This design was run with a modified .lib file in place of the original IHP SG13G2 PDK's. Gate delays, capacitances and power were changed (see the excerpt below), so these are not the results of the original IHP SG13G2. The PDK's .lef, .gds and wire RC files are unchanged.

File: config.mk
export PLATFORM = ihp-sg13g2
export DESIGN_NAME = speed_cmd_sequencer
export DESIGN_NICKNAME = d
export VERILOG_FILES = /design/src/rtl/speed_pkg.sv /design/src/rtl/speed_cmd_sequencer_btn_repeat.sv /design/src/rtl/speed_cmd_sequencer.sv
export SDC_FILE = /design/constraint.sdc
export NUM_CORES = 1
export LEC_CHECK = 0
export BUFFER_PORTS_ARGS = -buffer_cell sg13g2_buf_2
export CAP_MARGIN = 15
export CORE_ASPECT_RATIO = 0.9
export CORE_MARGIN = 20
export CORE_UTILIZATION = 56
export CTS_BUF_LIST = sg13g2_buf_8
export DETAILED_ROUTE_END_ITERATION = 6
export LIB_FILES = /design/modified/sg13g2_stdcell_typ_1p20V_25C.lib
export PLACE_DENSITY_LB_ADDON = 0.08
export SLEW_MARGIN = 10
export SYNTH_ARGS = -nofsm -noshare
export SYNTH_HDL_FRONTEND = slang
export SYNTH_HIERARCHICAL = 1
export SYNTH_SLANG_ARGS = --single-unit
File: constraint.sdc
create_clock -name clk -period 1.9 [get_ports clk]
set_clock_uncertainty 0.05 [all_clocks]
set_input_delay 0.19 -clock clk [delete_from_list [all_inputs] [get_ports clk]]
set_output_delay 0.19 -clock clk [all_outputs]
set_load 0.03 [all_outputs]
File: src/rtl/speed_pkg.sv
// Shared types and range constants for the sample-rate speed command sequencer.
package speed_pkg;

   typedef enum logic [1:0] {
      NOP  = 2'b00,
      UP   = 2'b01,
      DOWN = 2'b10,
      RST  = 2'b11
   } speed_op_t;

   typedef enum logic [1:0] {
      INIT,
      IDLE,
      PULSE,
      GAP
   } speed_state_t;

   localparam logic [31:0] DEFAULT_HC = 32'd1227;
   localparam logic [31:0] STEP       = 32'd5;
   localparam logic [31:0] MIN_HC     = 32'd627;
   localparam logic [31:0] MAX_HC     = 32'd2427;

endpackage

File: src/rtl/speed_cmd_sequencer_btn_repeat.sv
// One raw pushbutton: 2-flop synchronizer, registered rising-edge detect and auto-repeat timer.
module btn_repeat #(
   parameter bit          REPEAT_EN    = 1'b1,
   parameter int unsigned REPEAT_DELAY = 25_000_000,
   parameter int unsigned REPEAT_RATE  = 5_000_000
) (
   input  logic clk,
   input  logic reset,
   input  logic btn,
   input  logic rep_allow,
   output logic held,
   output logic rise,
   output logic rep
);

   logic        sync1_q, sync2_q, prev_q;
   logic [31:0] cnt_q, cnt_d;

   always_ff @(posedge clk or posedge reset) begin
      if (reset) begin
         sync1_q <= 1'b0;
         sync2_q <= 1'b0;
         prev_q  <= 1'b0;
         cnt_q   <= '0;
      end else begin
         sync1_q <= btn;
         sync2_q <= sync1_q;
         prev_q  <= sync2_q;
         cnt_q   <= cnt_d;
      end
   end

   assign held = sync2_q;
   assign rise = sync2_q & ~prev_q;

   // After the initial delay the counter is rewound so later ticks come every REPEAT_RATE.
   always_comb begin
      rep   = 1'b0;
      cnt_d = cnt_q;
      if (!REPEAT_EN || !sync2_q || !rep_allow) begin
         cnt_d = '0;
      end else if (cnt_q == 32'(REPEAT_DELAY - 1)) begin
         rep   = 1'b1;
         cnt_d = 32'(REPEAT_DELAY - REPEAT_RATE);
      end else begin
         cnt_d = cnt_q + 32'd1;
      end
   end

endmodule

File: src/rtl/speed_cmd_sequencer.sv
// Merges buttons and a command port into spaced, range-clamped speedUp/speedDown/speedReset
// pulses while keeping a shadow copy of the speed register's half-cycle count.
module speed_cmd_sequencer
   import speed_pkg::*;
#(
   parameter int unsigned REPEAT_DELAY = 25_000_000,
   parameter int unsigned REPEAT_RATE  = 5_000_000
) (
   input  logic        clk,
   input  logic        reset,
   input  logic        btn_up,
   input  logic        btn_down,
   input  logic        btn_reset,
   input  logic        cmd_valid,
   input  logic [1:0]  cmd_op,
   output logic        cmd_ready,
   output logic        speedUp,
   output logic        speedDown,
   output logic        speedReset,
   output logic [31:0] hc_shadow,
   output logic        at_min,
   output logic        at_max
);

   speed_state_t state_q, state_d;
   speed_op_t    op_q, op_d;
   logic         pend_up_q, pend_down_q, pend_rst_q;
   logic         clr_up, clr_down, clr_rst;
   logic         set_up, set_down, set_rst;
   logic [31:0]  hc_q, hc_d;
   logic         up_held, up_rise, up_rep;
   logic         dn_held, dn_rise, dn_rep;
   logic         rst_held, rst_rise, rst_rep;
   logic         up_ok, down_ok;
   logic         unused_rst;

   btn_repeat #(
      .REPEAT_EN(1'b1), .REPEAT_DELAY(REPEAT_DELAY), .REPEAT_RATE(REPEAT_RATE)
   ) u_btn_up (
      .clk(clk), .reset(reset), .btn(btn_up), .rep_allow(~dn_held),
      .held(up_held), .rise(up_rise), .rep(up_rep)
   );

   btn_repeat #(
      .REPEAT_EN(1'b1), .REPEAT_DELAY(REPEAT_DELAY), .REPEAT_RATE(REPEAT_RATE)
   ) u_btn_down (
      .clk(clk), .reset(reset), .btn(btn_down), .rep_allow(~up_held),
      .held(dn_held), .rise(dn_rise), .rep(dn_rep)
   );

   btn_repeat #(
      .REPEAT_EN(1'b0), .REPEAT_DELAY(REPEAT_DELAY), .REPEAT_RATE(REPEAT_RATE)
   ) u_btn_reset (
      .clk(clk), .reset(reset), .btn(btn_reset), .rep_allow(1'b0),
      .held(rst_held), .rise(rst_rise), .rep(rst_rep)
   );

   assign unused_rst = rst_held ^ rst_rep;

   // Opposing edges in the same cycle cancel; repeat ticks never coincide (one button held).
   assign set_up   = (up_rise & ~dn_rise) | up_rep;
   assign set_down = (dn_rise & ~up_rise) | dn_rep;
   assign set_rst  = rst_rise;

   assign up_ok   = hc_q >= (MIN_HC + STEP);
   assign down_ok = hc_q <= (MAX_HC - STEP);

   always_ff @(posedge clk or posedge reset) begin
      if (reset) begin
         state_q     <= INIT;
         op_q        <= NOP;
         pend_up_q   <= 1'b0;
         pend_down_q <= 1'b0;
         pend_rst_q  <= 1'b0;
         hc_q        <= DEFAULT_HC;
      end else begin
         state_q     <= state_d;
         op_q        <= op_d;
         pend_up_q   <= (pend_up_q & ~clr_up) | set_up;
         pend_down_q <= (pend_down_q & ~clr_down) | set_down;
         pend_rst_q  <= (pend_rst_q & ~clr_rst) | set_rst;
         hc_q        <= hc_d;
      end
   end

   always_comb begin
      state_d   = state_q;
      op_d      = op_q;
      hc_d      = hc_q;
      clr_up    = 1'b0;
      clr_down  = 1'b0;
      clr_rst   = 1'b0;
      cmd_ready = 1'b0;
      unique case (state_q)
         // The power-on speedReset is emitted through PULSE so outputs stay low under reset.
         INIT: begin
            op_d    = RST;
            state_d = PULSE;
         end
         IDLE: begin
            if (pend_rst_q) begin
               clr_rst = 1'b1;
               op_d    = RST;
               state_d = PULSE;
            end else if (pend_up_q) begin
               clr_up = 1'b1;
               if (up_ok) begin
                  op_d    = UP;
                  state_d = PULSE;
               end
            end else if (pend_down_q) begin
               clr_down = 1'b1;
               if (down_ok) begin
                  op_d    = DOWN;
                  state_d = PULSE;
               end
            end else begin
               cmd_ready = 1'b1;
               if (cmd_valid) begin
                  unique case (speed_op_t'(cmd_op))
                     UP:   if (up_ok) begin op_d = UP; state_d = PULSE; end
                     DOWN: if (down_ok) begin op_d = DOWN; state_d = PULSE; end
                     RST:  begin op_d = RST; state_d = PULSE; end
                     NOP:  ;
                  endcase
               end
            end
         end
         PULSE: begin
            state_d = GAP;
            unique case (op_q)
               UP:   hc_d = hc_q - STEP;
               DOWN: hc_d = hc_q + STEP;
               RST:  hc_d = DEFAULT_HC;
               NOP:  ;
            endcase
         end
         GAP: state_d = IDLE;
      endcase
   end

   assign speedUp    = (state_q == PULSE) && (op_q == UP);
   assign speedDown  = (state_q == PULSE) && (op_q == DOWN);
   assign speedReset = (state_q == PULSE) && (op_q == RST);
   assign hc_shadow  = hc_q;
   assign at_min     = hc_q == MIN_HC;
   assign at_max     = hc_q == MAX_HC;

endmodule

File: ihp-sg13g2_excerpts/config.mk
# Excerpt of ihp-sg13g2/config.mk
# A value set with ?= is a default, which the design's own settings replace.
export DONT_USE_CELLS += \
sg13g2_lgcp_1 \
sg13g2_sighold \
sg13g2_slgcp_1 \
sg13g2_dfrbp_2
export CORE_MARGIN ?= 17.5
export PLACE_DENSITY ?= 0.65
export MIN_ROUTING_LAYER    ?= Metal2
export MAX_ROUTING_LAYER    ?= Metal5
File: ihp-sg13g2_excerpts/tech.lef
# Excerpt of ihp-sg13g2/lef/sg13g2_tech.lef
LAYER Metal2
  TYPE ROUTING ;
  DIRECTION VERTICAL ;
  PITCH 0.48 ;
  WIDTH 0.20 ;
END Metal2
LAYER Metal3
  TYPE ROUTING ;
  DIRECTION HORIZONTAL ;
  PITCH 0.42 ;
  WIDTH 0.20 ;
END Metal3
LAYER Metal4
  TYPE ROUTING ;
  DIRECTION VERTICAL ;
  PITCH 0.48 ;
  WIDTH 0.20 ;
END Metal4
LAYER Metal5
  TYPE ROUTING ;
  DIRECTION HORIZONTAL ;
  PITCH 0.42 ;
  WIDTH 0.20 ;
END Metal5
# Excerpt of ihp-sg13g2/lef/sg13g2_stdcell.lef
SITE CoreSite
  CLASS CORE ;
  SIZE 0.48 BY 3.78 ;
END CoreSite
File: ihp-sg13g2_excerpts/setRC.tcl
# Excerpt of ihp-sg13g2/setRC.tcl
# kohm/um and pF/um, for estimates until the routed wires are extracted.
set_layer_rc -layer Metal2 -resistance 2.53519E-03 -capacitance 1.69121E-04
set_layer_rc -layer Metal3 -resistance 1.54329E-03 -capacitance 1.82832E-04
set_layer_rc -layer Metal4 -resistance 6.31424E-04 -capacitance 1.66454E-04
set_layer_rc -layer Metal5 -resistance 6.84051E-04 -capacitance 8.57431E-05
set_wire_rc -signal -resistance 2.07259E-03 -capacitance 1.73072E-04
set_wire_rc -clock -resistance 2.48603E-03 -capacitance 1.44812E-04
File: ihp-sg13g2_excerpts/modified/cells.lib
/* modified .lib (not the original values) */
/* An excerpt, not the whole library; the values are the modified ones that the flow read. It holds,
   for a selection of cell families, the type with the most total area after synthesis (run 1). It
   also covers part of the worst setup path after synthesis (run 1). Some of that path's arcs have
   their delay table, with only the index points near the path's slews and loads. The other tables
   are samples, cut to their first index points. Everything else is left out. */
/* /design/modified/sg13g2_stdcell_typ_1p20V_25C.lib (modified) */
library (sg13g2_stdcell_typ_1p20V_25C) {
  delay_model : table_lookup;
  capacitive_load_unit (1,pf);
  leakage_power_unit : "1pW";
  time_unit : "1ns";
  voltage_unit : "1V";
  input_threshold_pct_fall : 50;
  input_threshold_pct_rise : 50;
  nom_voltage : 1.2;
  output_threshold_pct_fall : 50;
  output_threshold_pct_rise : 50;
  slew_lower_threshold_pct_fall : 20;
  slew_lower_threshold_pct_rise : 20;
  slew_upper_threshold_pct_fall : 80;
  slew_upper_threshold_pct_rise : 80;
  power_lut_template (POWER_7x7ds1) {
    variable_1 : input_transition_time;
    variable_2 : total_output_net_capacitance;
  }
  lu_table_template (TIMING_DELAY_7x7ds1) {
    variable_1 : input_net_transition;
    variable_2 : total_output_net_capacitance;
  }
  power_lut_template (passive_POWER_7x1ds1) {
    variable_1 : input_transition_time;
  }
  cell (sg13g2_a21oi_1) {
    area : 9.072;
    cell_leakage_power : 53.8042;
    pin (Y) {
      direction : "output";
      function : "!((A1*A2)+B1)";
      timing () {
        related_pin : "A1";
        timing_sense : negative_unate;
        timing_type : combinational;
        cell_rise (TIMING_DELAY_7x7ds1) {
          index_1 ("0.0186, 0.0966, 0.174");
          index_2 ("0.001, 0.0234, 0.039");
          values ( \
            "0.0431574, 0.164407, 0.247237", \
            "0.066836, 0.194269, 0.277489", \
            "0.0797977, 0.219376, 0.303655" \
          );
        }
      }
    }
    pin (A1) {
      direction : "input";
      capacitance : 0.0030742;
    }
    pin (A2) {
      direction : "input";
      capacitance : 0.00311048;
    }
    pin (B1) {
      direction : "input";
      capacitance : 0.00293586;
    }
  }
  cell (sg13g2_and2_1) {
    area : 9.072;
    cell_leakage_power : 72.9333;
    pin (X) {
      direction : "output";
      function : "(A*B)";
      timing () {
        related_pin : "B";
        timing_sense : positive_unate;
        timing_type : combinational;
        cell_rise (TIMING_DELAY_7x7ds1) {
          index_1 ("0.0186, 0.0966, 0.174");
          index_2 ("0.001, 0.0234");
          values ( \
            "0.0659039, 0.129928", \
            "0.0946573, 0.159415", \
            "0.11426, 0.180132" \
          );
        }
      }
    }
    pin (A) {
      direction : "input";
      capacitance : 0.00325448;
    }
    pin (B) {
      direction : "input";
      capacitance : 0.00324623;
    }
  }
  cell (sg13g2_and3_1) {
    area : 12.7008;
    pin (X) {
      direction : "output";
      function : "(A*B*C)";
      timing () {
        related_pin : "A";
        timing_sense : positive_unate;
        timing_type : combinational;
        cell_rise (TIMING_DELAY_7x7ds1) {
          index_1 ("0.0186, 0.0966");
          index_2 ("0.001, 0.0234, 0.039");
          values ( \
            "0.0836074, 0.153922, 0.194808", \
            "0.113181, 0.183971, 0.225124" \
          );
        }
      }
    }
    pin (A) {
      direction : "input";
      capacitance : 0.00324572;
    }
    pin (B) {
      direction : "input";
      capacitance : 0.00321844;
    }
    pin (C) {
      direction : "input";
      capacitance : 0.00322877;
    }
  }
  cell (sg13g2_buf_1) {
    area : 7.2576;
    cell_leakage_power : 72.8092;
    pin (X) {
      direction : "output";
      function : "A";
      timing () {
        related_pin : "A";
        timing_sense : positive_unate;
        timing_type : combinational;
        cell_rise (TIMING_DELAY_7x7ds1) {
          index_1 ("0.0186, 0.0966");
          index_2 ("0.001, 0.0234");
          values ( \
            "0.056659, 0.131459", \
            "0.0945907, 0.17012" \
          );
        }
        cell_fall (TIMING_DELAY_7x7ds1) {
          index_1 ("0.0966, 0.174, 0.3294");
          index_2 ("0.001, 0.0234, 0.039");
          values ( \
            "0.0974487, 0.162035, 0.201877", \
            "0.12018, 0.186349, 0.226315", \
            "0.151307, 0.221831, 0.261689" \
          );
        }
      }
    }
    pin (A) {
      direction : "input";
      capacitance : 0.00264817;
    }
  }
  cell (sg13g2_dfrbpq_1) {
    area : 48.9888;
    cell_leakage_power : 326.73;
    pin (Q) {
      direction : "output";
      function : "IQ";
      timing () {
        related_pin : "CLK";
        timing_sense : non_unate;
        timing_type : rising_edge;
        cell_fall (TIMING_DELAY_7x7ds1) {
          index_1 ("0.0186, 0.0966");
          index_2 ("0.0234, 0.039, 0.0648");
          values ( \
            "0.223756, 0.260792, 0.321919", \
            "0.264133, 0.301315, 0.36241" \
          );
        }
      }
    }
    pin (CLK) {
      direction : "input";
      capacitance : 0.00296356;
      internal_power () {
        rise_power (passive_POWER_7x1ds1) {
          index_1 ("0.0186, 0.0966, 0.174");
          values ( \
            "0.0108259, 0.0104473, 0.0104732" \
          );
        }
      }
    }
    pin (D) {
      direction : "input";
      capacitance : 0.00151899;
    }
    pin (RESET_B) {
      direction : "input";
      capacitance : 0.00544273;
    }
    ff (IQ,IQN) {
      clear : "RESET_B'";
      clocked_on : "CLK";
      next_state : "D";
    }
  }
  cell (sg13g2_inv_1) {
    area : 5.4432;
    cell_leakage_power : 32.1316;
    pin (Y) {
      direction : "output";
      function : "!(A)";
      timing () {
        related_pin : "A";
        timing_sense : negative_unate;
        timing_type : combinational;
        cell_rise (TIMING_DELAY_7x7ds1) {
          index_1 ("0.0186, 0.0966, 0.174");
          index_2 ("0.001, 0.0234, 0.039");
          values ( \
            "0.0296132, 0.122252, 0.184517", \
            "0.0573601, 0.183426, 0.248172", \
            "0.0712214, 0.231883, 0.304181" \
          );
        }
      }
    }
    pin (A) {
      direction : "input";
      capacitance : 0.0028101;
    }
  }
  cell (sg13g2_mux2_1) {
    area : 18.144;
    cell_leakage_power : 135.486;
    pin (X) {
      direction : "output";
      function : "(!S*A0)+(S*A1)";
      timing () {
        related_pin : "A0";
        timing_sense : positive_unate;
        timing_type : combinational;
        cell_rise (TIMING_DELAY_7x7ds1) {
          index_1 ("0.0186, 0.0966");
          index_2 ("0.001, 0.0234, 0.039");
          values ( \
            "0.104202, 0.197346, 0.255893", \
            "0.151042, 0.244625, 0.3033" \
          );
        }
      }
    }
    pin (A0) {
      direction : "input";
      capacitance : 0.00305861;
    }
    pin (A1) {
      direction : "input";
      capacitance : 0.00317307;
    }
    pin (S) {
      direction : "input";
      capacitance : 0.00555534;
    }
  }
  cell (sg13g2_nand2_1) {
    area : 7.2576;
    pin (Y) {
      direction : "output";
      function : "!(A*B)";
      timing () {
        related_pin : "A";
        timing_sense : negative_unate;
        timing_type : combinational;
        cell_fall (TIMING_DELAY_7x7ds1) {
          index_1 ("0.0186, 0.0966, 0.174");
          index_2 ("0.001, 0.0234");
          values ( \
            "0.0404001, 0.16635", \
            "0.0709278, 0.221903", \
            "0.0881354, 0.269605" \
          );
        }
      }
    }
    pin (A) {
      direction : "input";
      capacitance : 0.0026262;
    }
    pin (B) {
      direction : "input";
      capacitance : 0.00271009;
    }
  }
  cell (sg13g2_nand4_1) {
    area : 10.8864;
    cell_leakage_power : 77.836;
    pin (Y) {
      direction : "output";
      function : "!(A*B*C*D)";
    }
    pin (A) {
      direction : "input";
      capacitance : 0.00261264;
    }
    pin (B) {
      direction : "input";
      capacitance : 0.00273941;
    }
    pin (C) {
      direction : "input";
      capacitance : 0.00275645;
    }
    pin (D) {
      direction : "input";
      capacitance : 0.0027294;
    }
  }
  cell (sg13g2_nor2_1) {
    area : 7.2576;
    cell_leakage_power : 40.6325;
    pin (Y) {
      direction : "output";
      function : "!(A+B)";
      internal_power () {
        related_pin : "B";
        rise_power (POWER_7x7ds1) {
          index_1 ("0.0186, 0.0966, 0.174");
          index_2 ("0.001, 0.0234");
          values ( \
            "0.00130969, 0.00155465", \
            "0.00126078, 0.00140614", \
            "0.00135113, 0.00139317" \
          );
        }
      }
    }
    pin (A) {
      direction : "input";
      capacitance : 0.00285824;
    }
    pin (B) {
      direction : "input";
      capacitance : 0.00274392;
    }
  }
  cell (sg13g2_nor4_1) {
    area : 10.8864;
    pin (Y) {
      direction : "output";
      function : "!(A+B+C+D)";
      timing () {
        related_pin : "D";
        timing_sense : negative_unate;
        timing_type : combinational;
        cell_rise (TIMING_DELAY_7x7ds1) {
          index_1 ("0.0186, 0.0966, 0.174");
          index_2 ("0.0234, 0.039");
          values ( \
            "0.38838, 0.597465", \
            "0.417422, 0.627485", \
            "0.448319, 0.658203" \
          );
        }
      }
    }
    pin (A) {
      direction : "input";
      capacitance : 0.00280754;
    }
    pin (B) {
      direction : "input";
      capacitance : 0.00282282;
    }
    pin (C) {
      direction : "input";
      capacitance : 0.00279399;
    }
    pin (D) {
      direction : "input";
      capacitance : 0.00266263;
    }
  }
  cell (sg13g2_o21ai_1) {
    area : 9.072;
    cell_leakage_power : 69.652;
    pin (Y) {
      direction : "output";
      function : "!((A1+A2)*B1)";
      timing () {
        related_pin : "A1";
        timing_sense : negative_unate;
        timing_type : combinational;
        cell_rise (TIMING_DELAY_7x7ds1) {
          index_1 ("0.0186, 0.0966");
          index_2 ("0.001, 0.0234");
          values ( \
            "0.107615, 0.360039", \
            "0.153511, 0.412212" \
          );
        }
      }
    }
    pin (A1) {
      direction : "input";
      capacitance : 0.00367499;
    }
    pin (A2) {
      direction : "input";
      capacitance : 0.00364125;
    }
    pin (B1) {
      direction : "input";
      capacitance : 0.0034985;
    }
  }
  cell (sg13g2_or4_1) {
    area : 14.5152;
    cell_leakage_power : 71.9832;
    pin (X) {
      direction : "output";
      function : "(A+B+C+D)";
      timing () {
        related_pin : "A";
        timing_sense : positive_unate;
        timing_type : combinational;
        cell_rise (TIMING_DELAY_7x7ds1) {
          index_1 ("0.0186, 0.0966");
          index_2 ("0.001, 0.0234, 0.039");
          values ( \
            "0.0722785, 0.146794, 0.194072", \
            "0.118374, 0.192726, 0.24002" \
          );
        }
      }
    }
    pin (A) {
      direction : "input";
      capacitance : 0.00282076;
    }
    pin (B) {
      direction : "input";
      capacitance : 0.00272189;
    }
    pin (C) {
      direction : "input";
      capacitance : 0.00268619;
    }
    pin (D) {
      direction : "input";
      capacitance : 0.0025967;
    }
  }
  cell (sg13g2_tielo) {
    area : 7.2576;
    cell_leakage_power : 39.9151;
    pin (L_LO) {
      direction : "output";
      function : "0";
    }
  }
  cell (sg13g2_xor2_1) {
    area : 14.5152;
    cell_leakage_power : 144.157;
    pin (X) {
      direction : "output";
      function : "(A^B)";
      timing () {
        related_pin : "A";
        timing_sense : non_unate;
        timing_type : combinational;
        cell_rise (TIMING_DELAY_7x7ds1) {
          index_1 ("0.0186, 0.0966");
          index_2 ("0.001, 0.0234, 0.039");
          values ( \
            "0.0587262, 0.190667, 0.281033", \
            "0.0873396, 0.223767, 0.314427" \
          );
        }
      }
      internal_power () {
        related_pin : "B";
        rise_power (POWER_7x7ds1) {
          index_1 ("0.0186, 0.0966, 0.174");
          index_2 ("0.001, 0.0234");
          values ( \
            "0.00756998, 0.00712394", \
            "0.0068276, 0.00676847", \
            "0.00666179, 0.00668436" \
          );
        }
      }
    }
    pin (A) {
      direction : "input";
      capacitance : 0.0063198;
    }
    pin (B) {
      direction : "input";
      capacitance : 0.00564917;
    }
  }
}
(results with the modified .lib)
; ---- Yosys cells after proc, flatten, opt, wreduce, memory -nomap -nowiden
; Index checks and enable logic that the tools add are counted.
[totals]
register_bits = 112
input_bits = 8
out_inout_bits = 38
word_cells = 110
[classes]
add_sub_neg = 4
n_lt_le_gt_ge = 2
eq_ne = 15
mux = 38
bitwise = 21
reduce_logical = 13
[op_table]
columns = op, n
row1 = $mux 32, 4
row2 = $pmux 32 s3, 1
row3 = $add 32x1->32 const B, 2
row4 = $eq 32x25->1 const B, 2
row5 = $add 32x3->32 const B, 1
row6 = $eq 32x10->1 const B, 1
row7 = $eq 32x12->1 const B, 1
row8 = $ge 32x10->1 const B, 1
row9 = $le 32x12->1 const B, 1
row10 = $sub 32x3->32 const B, 1
row11 = $mux 2, 12
row12 = $mux 1, 17
row13 = $eq 2x2->1 const B, 6
row14 = $pmux 2 s3, 2
row15 = $and 1x1->1, 8
row16 = $not 1->1, 8
row17 = $pmux 2 s4, 1
row18 = $ne 7x5->1 const B, 1
row19 = $eq 2x1->1 const B, 3
row20 = $ne 5x5->1 const B, 1
row21 = $or 1x1->1, 5
row22 = $pmux 2 s2, 1
row23 = $reduce_and 2->1, 2
row24 = $logic_and 1x1->1, 3
row25 = 6 further kinds, 8

; ---- Depth between registers and ports, before layout
; Gate-level depths: netlist (run 1).
[logic_depth]
ltp_word = 8
ltp_mapped = 10
depth_no_buf = 7

; ---- Hierarchy
; Netlist (run 1), hierarchy kept.
[modules_own_cells]
columns = mod, instances, cells_per_inst, area_each_um2, seq_area_each_um2
row1 = speed_cmd_sequencer, 1, 513, 6475.0, 1910.6
row2 = btn_repeat at u_btn_down ..., 2, 177, 3138.9, 1714.6
row3 = btn_repeat at u_btn_reset, 1, 7, 179.6, 147.0

; ---- Worst setup path after synthesis (run 1)
; No wires, ideal clock.
[synth_path]
path_kind = register to output
startpoint = reg hc_q[19], in the netlist hc_shadow[19]
endpoint = out at_max
arrival_ns = 1.561
setup_slack_ns = 0.099
path_stages_with_launch = 8
n_path_buf = 2
cell_sequence = dfrbpq_1 > buf_1 > nor4_1 > and2_1 > buf_1 > and3_1 > nand2_1 > nor4_1
[synth_via]
elab_chain_len = 1
[synth_rtl]
columns = item, line
row1 = "start, declared", speed_cmd_sequencer.sv:30  ; logic [31:0] hc_q, hc_d;
row2 = "start signal, assigned", speed_cmd_sequencer.sv:75  ; hc_q <= DEFAULT_HC;
row3 = "start signal, assigned", speed_cmd_sequencer.sv:82  ; hc_q <= hc_d;
row4 = $eq 32x12->1, speed_cmd_sequencer.sv:147  ; assign at_max = hc_q == MAX_HC;
row5 = "end, declared", speed_cmd_sequencer.sv:22  ; output logic at_max
; No other way between the ends.

; ---- Worst setup path in the final report (run 1)
[layout_path]
startpoint = reg op_q[1]
endpoint = reg hc_q[23], in the netlist hc_shadow[23]
[layout_via]
elab_chain_len = 3
[layout_rtl]
columns = item, line
row1 = "start, declared", speed_cmd_sequencer.sv:26  ; speed_op_t op_q, op_d;
row2 = "start signal, assigned", speed_cmd_sequencer.sv:78  ; op_q <= op_d;
row3 = $eq 2x1->1 / $eq 2x2->1 (equally long branches), speed_cmd_sequencer.sv:131  ; unique case (op_q)
row4 = $reduce_bool 3->1 (no source line), --
row5 = $reduce_and 2->1 (no source line), --
; Several ways; a longest one is shown, not always the timed one.
; A chain may end at the register's enable or synchronous reset.

; ---- Cells and area after synthesis (run 1), for the excerpt's cell types
[synth_cell_usage]
columns = lib_cell, n, area_um2
row1 = dfrbpq_1, 112, 5486.7
row2 = nor2_1, 97, 704.0
row3 = xor2_1, 38, 551.6
row4 = a21oi_1, 57, 517.1
row5 = nand4_1, 45, 489.9
row6 = o21ai_1, 52, 471.7
row7 = nand2_1, 52, 377.4
row8 = mux2_1, 17, 308.4
row9 = buf_1, 39, 283.0
row10 = nor4_1, 25, 272.2
row11 = inv_1, 46, 250.4
row12 = or4_1, 15, 217.7
row13 = and2_1, 20, 181.4
row14 = and3_1, 13, 165.1
row15 = tielo, 2, 14.5
row16 = other types (20), 244, 2641.2
row17 = total, 874, 12932.4

; ---- Slew, load and delay along the worst setup path after synthesis (run 1)
; No wires, ideal clock.
[synth_launch]
path_kind = register to output
launch_clock_arrival_ns = 0.0000
[synth_path_arcs]
columns = lib_cell, arc, edge_in_out, input_transition_ns, output_load_pF, arc_delay_ns, t_out_ns
row1 = dfrbpq_1, CLK to Q, rise to fall, 0.0000, 0.0326, 0.2360, 0.2360
row2 = buf_1, A to X, fall to fall, 0.1135, 0.0312, 0.1874, 0.4234
row3 = nor4_1, B to Y, fall to rise, 0.1184, 0.0033, 0.1922, 0.6156
row4 = and2_1, B to X, rise to rise, 0.1510, 0.0027, 0.1134, 0.7289
row5 = buf_1, A to X, rise to rise, 0.0300, 0.0175, 0.1175, 0.8464
row6 = and3_1, A to X, rise to rise, 0.0918, 0.0085, 0.1352, 0.9816
row7 = nand2_1, A to Y, rise to fall, 0.0512, 0.0055, 0.0803, 1.0619
row8 = nor4_1, D to Y, fall to rise, 0.0769, 0.0300, 0.4988, 1.5608
[synth_capture]
arrival_ns = 1.5608
required_time_ns = 1.6600
setup_slack_ns = 0.0992

(results with the modified .lib)
==> metrics.txt, run 1 <==
final hold slack about 0.16 ns; CTS H-tree depth 4; Syn Nets around 880; Hold EP u_btn_down/held$_DFF_PP0_; clk slew on worst S/H paths about 0.040 ns; largest net degree at the start of global routing 17; drt wl/cell 26.10 um; CTS sink cnt 112; Cell Area, Synth 12910 um2; remaining global-route overflow 0; Ys Warns 6; worst-path fanout max 4; Final Wtd Congestion between 0.5 and 0.6; Area Growth Syn to Fin 13.03%; Setup CP Type flip-flop to flip-flop; Max-Cap Viols 0; Port Buf Inserts 45; worst r2r path cells 12; reg2reg start op_q[1]$_DFFE_PP0P_; sw frac approximately 33%; Setup crit end kind flip-flop; vias in the first global route 6797; failing checks fanout limit, setup timing; total track usage 9.732%; first-pass GRT wire length between 40 and 50 mm; antenna violations before repair 0; P_sw between 2 and 2.5 mW; tap cells 0; Fill cells 1123; Site Rows 37; die span in x 200.1 um; CTS tree built; DRC violations left 0; DRT Pass-1 Iters 5; worst hold path type flip-flop to flip-flop; Die ar. roughly 37000 um2; slack of the worst reg-to-reg path -0.02 ns; fin crit share 101.0%; Hold Path Stages 0; Ports 46; hpwl dp between 20 and 25 mm; clk buf depth 2; R2R Path End hc_shadow[23]$_DFFE_PP0P_; Clk Latency, worst-skew pair 0.29 ns; Hold Startpoint u_btn_down/sync1_q$_DFF_PP0_; Starting Density 57.76%; non-filler instance count after layout just over 1000; fin nets roughly 1000; max-fanout violation count 1; Pleak roughly 380 nW; Slew HR around 83%; Gate power share around 33%; Power per Cell Area slightly below 500 nW/um2; share of layout cells above drive strength 1 around 12%; RSZ-0062 raised after global routing true; Initial DRC Count 540; sequential power share 49.4%; Vias/cell around 6.9; outcome finished, violations left; clock power share 17.5%; setup ws final -0.01974 ns; Int Pwr just under 5 mW; register area 5498 um2; Hold Violations, Final 0; Total Wirelength approximately 27 mm; antenna diode count 0; final setup fails 2; Via Count between 7000 and 8000; arrival time at the worst endpoint around 2 ns; Critical Path Source Type flip-flop; Cells after Synth approximately 870; Post-Place Cells slightly below 1000; Peak VDD IR just under 8000 uV; Crit path required time between 1.5 and 2 ns; Max Slew Vio Count 0; Root Driver buf_8; Routed Antenna Nets 0; Die Y 184.1 um; syn_area_per_cell between 10 and 15 um2; FMAX about 520 MHz; minimum clock period 1.920 ns; Worst Max-Slew Pin Slew roughly 0.43 ns; CTS Buf Count 17; core area ~22000 um2; Multi-input gate area 6815 um2
[how the worst max path moves through the flow]
stage,startpoint,end,slack (ns)
2_1_floorplan,hc_shadow[19]$_DFFE_PP0P_,at_max,0.1
4_1_cts,op_q[1]$_DFFE_PP0P_,hc_shadow[23]$_DFFE_PP0P_,-0.03
3_3_place_gp,hc_shadow[11]$_DFFE_PP0P_,hc_shadow[28]$_DFFE_PP0P_,0.01
3_5_place_dp,op_q[1]$_DFFE_PP0P_,hc_shadow[23]$_DFFE_PP0P_,-0.04
5_1_grt,hc_shadow[6]$_DFFE_PP1P_,op_q[1]$_DFFE_PP0P_,-0.15
6_report,op_q[1]$_DFFE_PP0P_,hc_shadow[23]$_DFFE_PP0P_,-0.02
[power groups by stage]
stage / Combinational [mW] / Clock (mW) / Sequential, mW
6_report: 2.38 / 1.26 / 3.56
4_1_cts: 2.22 / 1.29 / 3.54
3_5_place_dp: 2.19 / 0 / 3.58
5_1_grt: 2.61 / 1.39 / 3.57
2_1_floorplan: 1.47 / 0 / 3.59
3_3_place_gp: 2.12 / 0 / 3.57
[metal layers]
metal / up-vias / wire (um) / track usage (%)
Metal3: 293 / 11510 / 15.12
Metal5: - / 55 / 0
Metal4: 8 / 1648 / 0.3983
Metal1: 3480 / - / -
Metal2: 3264 / 13570 / 24.44
[flip-flops by register name, indices dropped and copies added, names as in the netlist, 2 cells and up]
register	count
hc_shadow	32
u_btn_down/cnt_q	32
state_q	2
op_q	2
u_btn_up/cnt_q	32
[layout make-up]
cell class,count,share of cell area [%]
flip-flops and latches,112,37.67
inverters,46,1.753
clock buffers,17,2.748
multi-input cells,654,46.70
repair buffers,197,11.13
[worst max-delay path, cell delays in order (launching register included)]
cell and delay [ns]:
dfrbpq_2 0.21, nor2b_2 0.19, buf_2 0.17, buf_1 0.11, buf_1 0.08, or4_1 0.11, nor2_1 0.05, a221oi_1 0.20
o21ai_1 0.17, buf_2 0.14, buf_1 0.08, a22oi_1 0.08, nand3b_1 0.14
[cell usage in the layout (no fill, tap or decap), types with 16 or more instances in the layout]
cell	n
a21oi_1	55
a22oi_1	16
and2_1	19
buf_1	121
buf_2	70
buf_8	19
dfrbpq_1	106
inv_1	45
mux2_1	17
nand2_1	50
nand2b_1	17
nand3_1	40
nand4_1	45
nor2_1	96
nor2b_1	17
nor3_1	39
nor4_1	16
o21ai_1	52
xor2_1	38
[timing repair]
action                     in CTS  in global routing
pin swaps                       1                 22
setup buffers                   2                 14
resized for setup               8                 37
setup endpoints to repair      12                 34
hold buffers                    3                  0
hold endpoints to repair        3                  0
[metrics by stage]
stage / TNS [ns] / total power, mW / instance area, um2 / util, % / setup slack (ns)
after floorplan: 0 / 5.058 / 12910 / - / 0.09923
after detailed placement: -0.1575 / 5.767 / 13790 / 61.71 / -0.04472
after global placement: 0 / 5.695 / 13790 / 61.71 / 0.01491
after CTS: -0.08144 / 7.049 / 14290 / 63.91 / -0.02577
final: -0.03461 / 7.204 / 14590 / 65.28 / -0.01974
after global routing: -1.517 / 7.571 / 14590 / 65.28 / -0.1479
Power figures use the tool's default switching activity.
==> run 2, diff against run 1 <==
ABC_AREA = 1   (was default)
CAP_MARGIN = default   (was 15)
SYNTH_HIERARCHICAL = default   (was 1)
(results with the modified .lib)
==> metrics.txt, run 2 <==
outcome finished, violations left (unchanged); failing checks fanout limit, setup timing (unchanged); Ys Warns 1 (was 6); Metal3 Wirelength 11.10 mm (was 11.51 mm); Metal2 wire length 15.72 mm (was 13.57 mm); Routed Antenna Nets 0 (unchanged); sw frac 37.84% (was 32.67%); CTS sink cnt 112 (unchanged); die span in x 191.6 um (was 200.1 um); CTS H-tree depth 4 (unchanged); Setup CP Type flip-flop to flip-flop (unchanged); Gate power share 48.9% (was 33.1%); Root Driver buf_8 (unchanged); Initial DRC Count 604 (was 540); slowest CP cell dfrbpq_1 (was dfrbpq_2); Die ar. 33810 um2 (was 36820 um2); Setup crit end kind flip-flop (unchanged); Power per Cell Area 608.5 nW/um2 (was 493.7 nW/um2); fin util 81.70% (was 65.28%); Total Wirelength 29.94 mm (was 26.78 mm); Max Slew Vio Count 0 (unchanged); Max Used Layer Metal5 (unchanged); Cells after Synth 820 (was 871); worst hold path type input pin to asynchronous set/reset pin (was flip-flop to flip-flop); Cell Area, Synth 11580 um2 (was 12910 um2); core area 20000 um2 (was 22360 um2); Pleak 224.5 nW (was 375.4 nW); worst-path fanout max 2 (was 4); Hold Violations, Final 0 (unchanged); vias in the first global route 7650 (was 6797); non-filler instance count after layout 1275 (was 1026); Port Buf Inserts 45 (unchanged); remaining global-route overflow 0 (unchanged); largest area contributor in the netlist dfrbpq_1; routed wl Metal4 3.114 mm (was 1.648 mm); hpwl dp 16.93 mm (was 20.54 mm); Post-DP Area 13720 um2 (was 13790 um2); setup TNS -43.31 ns (was -0.03461 ns); Vias/cell 5.931 (was 6.866); most common cell after layout, fill and taps aside buf_1 (unchanged); most frequent cells after synthesis inv_1, nor2_1, dfrbpq_1; most frequent cells in the layout buf_1, inv_1, dfrbpq_1 (was buf_1, dfrbpq_1, nor2_1); Ports 46 (unchanged); FMAX 307.6 MHz (was 520.9 MHz); setup ws final -1.351 ns (was -0.01974 ns); syn_area_per_cell 14.13 um2 (was 14.82 um2); minimum clock period 3.251 ns (was 1.920 ns); max-fanout violation count 1 (unchanged); Most Frequent Cell on Critical Path buf_1 (unchanged); Final Wtd Congestion 0.4767 (was 0.5216); Site Rows 35 (was 37); antenna violations before repair 0 (unchanged); ys flop type dfrbpq_1; Slew HR 87.59% (was 83.02%); Max stage delay on crit path 0.20 ns (was 0.21 ns); share of layout cells above drive strength 1 27.53% (was 12.48%); Synth cell types 30; final setup fails 69 (was 2); CTS Buf Count 17 (unchanged); sequential power share 37.2% (was 49.4%); Max-Cap Viols 0 (unchanged); Critical Path Source Type flip-flop (unchanged); antenna diode count 0 (unchanged); clock power share 13.8% (was 17.5%); fin crit share 171.1% (was 101.0%); largest net degree at the start of global routing 17 (unchanged); Area Growth Syn to Fin 41.09% (was 13.03%); DRT Pass-1 Iters 4 (was 5); clk slew on worst S/H paths 0.04 ns (about the same); Starting Density 57.90% (was 57.76%); Crit path required time 1.99 ns (about the same); Final Cell Area 16340 um2 (was 14590 um2); RSZ-0062 raised after global routing true (unchanged); number of synthesized register bits ~110; total track usage 12.28% (was 9.732%); clk buf depth 2 (unchanged); final hold slack 0.1298 ns (was 0.1591 ns); P_sw 3.763 mW (was 2.354 mW); top cell type's share of synthesized area between 40% and 50%; Syn Nets 828 (was 879); Clk Latency, worst-skew pair 0.29 ns (about the same); fin nets 1270 (was 1036); Int Pwr 6.182 mW (was 4.850 mW); first-pass GRT wire length 48.42 mm (was 42.75 mm); Peak VDD IR 10930 uV (was 7753 uV); Via Count 7562 (was 7045); Multi-input gate area 5933 um2 (was 6815 um2); top post-synthesis cells by area dfrbpq_1, nor2_1, inv_1; CTS tree built (unchanged); sequential area share after synthesis approximately 47%; Post-Place Cells 1079 (was 990); Worst Max-Slew Pin Slew 0.3111 ns (was 0.4257 ns); CP delay by family, top buffers and inverters (unchanged); DRC violations left 0 (unchanged); Crit path buffers/inverters 26 (was 5); tap cells 0 (unchanged); Die Y 176.4 um (was 184.1 um); drt wl/cell 23.48 um (was 26.10 um); count leader, synth inv_1; Fill cells 751 (was 1123); arrival time at the worst endpoint 3.34 ns (was 2.01 ns); register area 5501 um2 (was 5498 um2)
run 2: power groups by stage:
stage,Combinational [mW],Sequential (mW),Clock [mW]
final,4.87,3.70,1.38
after global routing,5.37,3.72,1.46
after CTS,4.49,3.67,1.36
after detailed placement,3.94,3.71,0
after global placement,3.82,3.70,0
after floorplan,2.23,3.90,0
run 2: final timing paths:
| check | from | end | slack [ns] | cells past startpoint |
|---|---|---|---|---|
| max reg2reg | u_btn_up.cnt_q[2]$_DFF_PP0_ | u_btn_up.cnt_q[7]$_DFF_PP0_ | -1.35 | 33 |
| min | reset | u_btn_down.held$_DFF_PP0_ | 0.13 | 2 |
| max in group asynchronous | reset | hc_shadow[10]$_DFFE_PP1P_ | 1.04 | 4 |
| max | u_btn_up.cnt_q[2]$_DFF_PP0_ | u_btn_up.cnt_q[7]$_DFF_PP0_ | -1.35 | 33 |
| min in group clk | u_btn_down.sync1_q$_DFF_PP0_ | u_btn_down.held$_DFF_PP0_ | 0.16 | 0 |
| min reg2reg | u_btn_down.sync1_q$_DFF_PP0_ | u_btn_down.held$_DFF_PP0_ | 0.16 | 0 |
run 2: repair_timing:
| item | 4_1_cts | 5_1_grt |
|---|---|---|
| endpoints found under the hold margin | 3 | 0 |
| hold buffers | 3 | 0 |
| resized for setup | 81 | 140 |
| pin swaps | 50 | 80 |
| setup buffers | 278 | 109 |
| cloned | 0 | 0 |
| setup endpoints to repair | 60 | 85 |
run 2: layout make-up:
cell class | instances | share of cell area (%)
clock buffers | 17 | 2.454
clock inverters | 15 | 0.4996
inverters | 149 | 5.507
multi-input cells | 541 | 36.31
flip-flops and latches | 112 | 33.66
repair buffers | 441 | 21.57
run 2: cell families after synthesis:
family | count (synthesis) | synth area share (%)
buffers and inverters | 167 | 8.366
xor gates and xnor gates | 56 | 7.018
AOI/OAI and AO/OA | 105 | 8.808
DFF | 112 | 47.37
and+or+nand+nor | 380 | 28.43
run 2: routing by layer:
layer	track usage, %	up-vias
Metal1	-	3643
Metal2	33.32	3433
Metal3	15.81	480
Metal4	2.344	6
Metal5	0	-
run 2: metrics by stage:
step	worst slack (ns)	total power [mW]
final	-1.351	9.945
after global routing	-1.562	10.55
after CTS	-0.9368	9.519
after detailed placement	-0.9636	7.649
after global placement	-0.8064	7.520
after floorplan	-0.9624	6.133
==> run 3, diff against run 2 <==
CORE_UTILIZATION = 43   (was 56)
CTS_BUF_LIST = sg13g2_buf_4 sg13g2_buf_8   (was sg13g2_buf_8)
(results with the modified .lib)
==> metrics.txt, run 3 (same netlist as run 2, synthesis figures left out) <==
outcome finished, violations left (unchanged); Power per Cell Area 612.5 nW/um2 (was 608.5 nW/um2); Max-Cap Viols 0 (unchanged); CTS tree built (unchanged); R2R Path End u_btn_up.cnt_q[31]$_DFF_PP0_ (was u_btn_up.cnt_q[7]$_DFF_PP0_); setup ws final -1.124 ns (was -1.351 ns); Starting Density 44.33% (was 57.90%); sw frac 36.03% (was 37.84%); Initial DRC Count 273 (was 604); sequential power share 38.2% (was 37.2%); Metal3 Wirelength 10.53 mm (was 11.10 mm); fin crit share 159.1% (was 171.1%); remaining global-route overflow 0 (unchanged); minimum clock period 3.024 ns (was 3.251 ns); Site Rows 40 (was 35); worst hold path type input pin to asynchronous set/reset pin (unchanged); slack of the worst reg-to-reg path -1.12 ns (was -1.35 ns); vias in the first global route 7101 (was 7650); most frequent cells in the layout buf_1, inv_1, dfrbpq_1 (unchanged); Critical Path Source Type flip-flop (unchanged); Clk Latency, worst-skew pair 0.29 ns (about the same); Setup crit end kind flip-flop (unchanged); final setup fails 55 (was 69); CTS Buf Count 17 (unchanged); most common cell after layout, fill and taps aside buf_1 (unchanged); Final Wtd Congestion 0.4671 (was 0.4767); clk slew on worst S/H paths 0.04 ns (about the same); max-fanout violation count 1 (unchanged); Area Growth Syn to Fin 36.43% (was 41.09%); CTS sink cnt 112 (unchanged); routed wl Metal4 565 um (was 3.114 mm); Via Count 6617 (was 7562); CTS H-tree depth 4 (unchanged); core area 26130 um2 (was 20000 um2); Fill cells 1456 (was 751); RSZ-0062 raised after global routing true (unchanged); Post-DP Area 13880 um2 (was 13720 um2); Metal2 wire length 13.95 mm (was 15.72 mm); fin nets 1211 (was 1270); tap cells 0 (unchanged); Worst Max-Slew Pin Slew 0.3211 ns (was 0.3111 ns); Int Pwr 6.192 mW (was 6.182 mW); register area 5499 um2 (was 5501 um2); Hold Violations, Final 0 (unchanged); Routed Antenna Nets 0 (unchanged); post-route total power 9.680 mW (was 9.945 mW); Vias/cell 5.442 (was 5.931); failing checks fanout limit, setup timing (unchanged); antenna diode count 0 (unchanged); Max Slew Vio Count 0 (unchanged); P_sw 3.488 mW (was 3.763 mW); Final Cell Area 15800 um2 (was 16340 um2); DRT Pass-1 Iters 4 (unchanged); largest net degree at the start of global routing 17 (unchanged); Gate power share 48.1% (was 48.9%); die span in x 213.0 um (was 191.6 um); Crit path required time 2.01 ns (was 1.99 ns); antenna violations before repair 0 (unchanged); Multi-input gate area 5824 um2 (was 5933 um2); worst r2r path cells 27 (was 33); Die Y 195.7 um (was 176.4 um); Port Buf Inserts 45 (unchanged); first-pass GRT wire length 42.70 mm (was 48.42 mm); total track usage 8.446% (was 12.28%); clock power share 13.7% (was 13.8%); share of layout cells above drive strength 1 26.23% (was 27.53%); Setup CP Type flip-flop to flip-flop (unchanged); drt wl/cell 20.59 um (was 23.48 um); Peak VDD IR 8488 uV (was 10930 uV); Die ar. 41690 um2 (was 33810 um2); DRC violations left 0 (unchanged); reg2reg start u_btn_up.cnt_q[2]$_DFF_PP0_ (unchanged); Root Driver buf_8 (unchanged); hpwl dp 17.55 mm (was 16.93 mm); Total Wirelength 25.04 mm (was 29.94 mm); FMAX 330.7 MHz (was 307.6 MHz); Ports 46 (unchanged); Slew HR 87.20% (was 87.59%); arrival time at the worst endpoint 3.13 ns (was 3.34 ns); Pleak 482.0 nW (was 224.5 nW); worst-path fanout max 4 (was 2); clk buf depth 2 (unchanged)
[run 3: changes by cell type in the layout (fill, tap and decap cells not counted), sizes merged]
cell  delta
buf     -59
[run 3: power groups by stage]
stage | Sequential, mW | Combinational, mW | Clock (mW)
after global routing | 3.72 | 5.18 | 1.44
after floorplan | 3.90 | 2.23 | 0
final | 3.70 | 4.65 | 1.33
after detailed placement | 3.72 | 3.95 | 0
after global placement | 3.72 | 3.88 | 0
after CTS | 3.69 | 4.63 | 1.36
[run 3: worst max-delay path by stage]
stage               cells past startpoint                      endpoint                        start
CTS                                    26  u_btn_up.cnt_q[31]$_DFF_PP0_  u_btn_up.cnt_q[2]$_DFF_PP0_
global placement                       27  u_btn_up.cnt_q[31]$_DFF_PP0_  u_btn_up.cnt_q[2]$_DFF_PP0_
detailed placement                     27  u_btn_up.cnt_q[31]$_DFF_PP0_  u_btn_up.cnt_q[2]$_DFF_PP0_
floorplan                              27  u_btn_up.cnt_q[31]$_DFF_PP0_  u_btn_up.cnt_q[0]$_DFF_PP0_
global route                           27  u_btn_up.cnt_q[31]$_DFF_PP0_  u_btn_up.cnt_q[2]$_DFF_PP0_
finish                                 27  u_btn_up.cnt_q[31]$_DFF_PP0_  u_btn_up.cnt_q[2]$_DFF_PP0_
[run 3: layout make-up]
cell class | count | area share, %
Multi-Input combinational cell | 541 | 36.85
Sequential cell | 112 | 34.80
Timing Repair Buffer | 382 | 19.54
Inverter | 149 | 5.752
Clock buffer | 17 | 2.537
Clock inverter | 15 | 0.5166
[run 3: routing by layer]
metal   GRT usage [%]  vias up  share of wire (%)
Metal3          12.79      134                 42
Metal5              0        -                  0
Metal4         0.2109        0                2.3
Metal2          21.76     2962                 56
Metal1              -     3521                  -
[run 3: worst max-delay path: stages, from the launching register on]
cell	delay (ns)
dfrbpq_1	0.20
and3_2	0.14
nand2_2	0.07
nor2b_2	0.08
nand2_2	0.08
nor2b_2	0.09
nand2_2	0.10
nor2_2	0.08
nand2_2	0.08
nor2_2	0.09
nand2_2	0.09
nor2_2	0.09
nand2_2	0.09
nor2_2	0.08
nand2_2	0.09
nor2_2	0.08
nand2_2	0.08
nor2b_2	0.08
nand2_2	0.10
nor2_2	0.10
nand3_1	0.23
nor2b_2	0.10
and3_2	0.15
nand2_2	0.07
nor3_2	0.16
nand2_2	0.12
nor2b_2	0.08
nor3_2	0.04
[run 3: through the flow]
stage | instances | setup slack, ns | hold WS (ns) | TNS [ns] | util [%]
after floorplan | 820 | -0.9624 | 0.1472 | -19.07 | -
after global placement | 1103 | -0.8283 | 0.1487 | -23.93 | 53.13
after detailed placement | 1103 | -0.9487 | 0.1479 | -27.49 | 53.13
after CTS | 1313 | -1.009 | 0.08129 | -35.49 | 60.91
after global routing | 1216 | -1.414 | 0.08007 | -42.99 | 60.49
final | 1216 | -1.124 | 0.1041 | -30.72 | 60.49
[run 3: repair_timing]
| action | in CTS | in global routing |
|---|---|---|
| endpoints found under the hold margin | 3 | 0 |
| cloned | 0 | 0 |
| pin swaps | 43 | 75 |
| setup buffers | 204 | 95 |
| hold buffers | 3 | 0 |
| gates resized for setup | 52 | 140 |
| setup endpoints to repair | 59 | 79 |
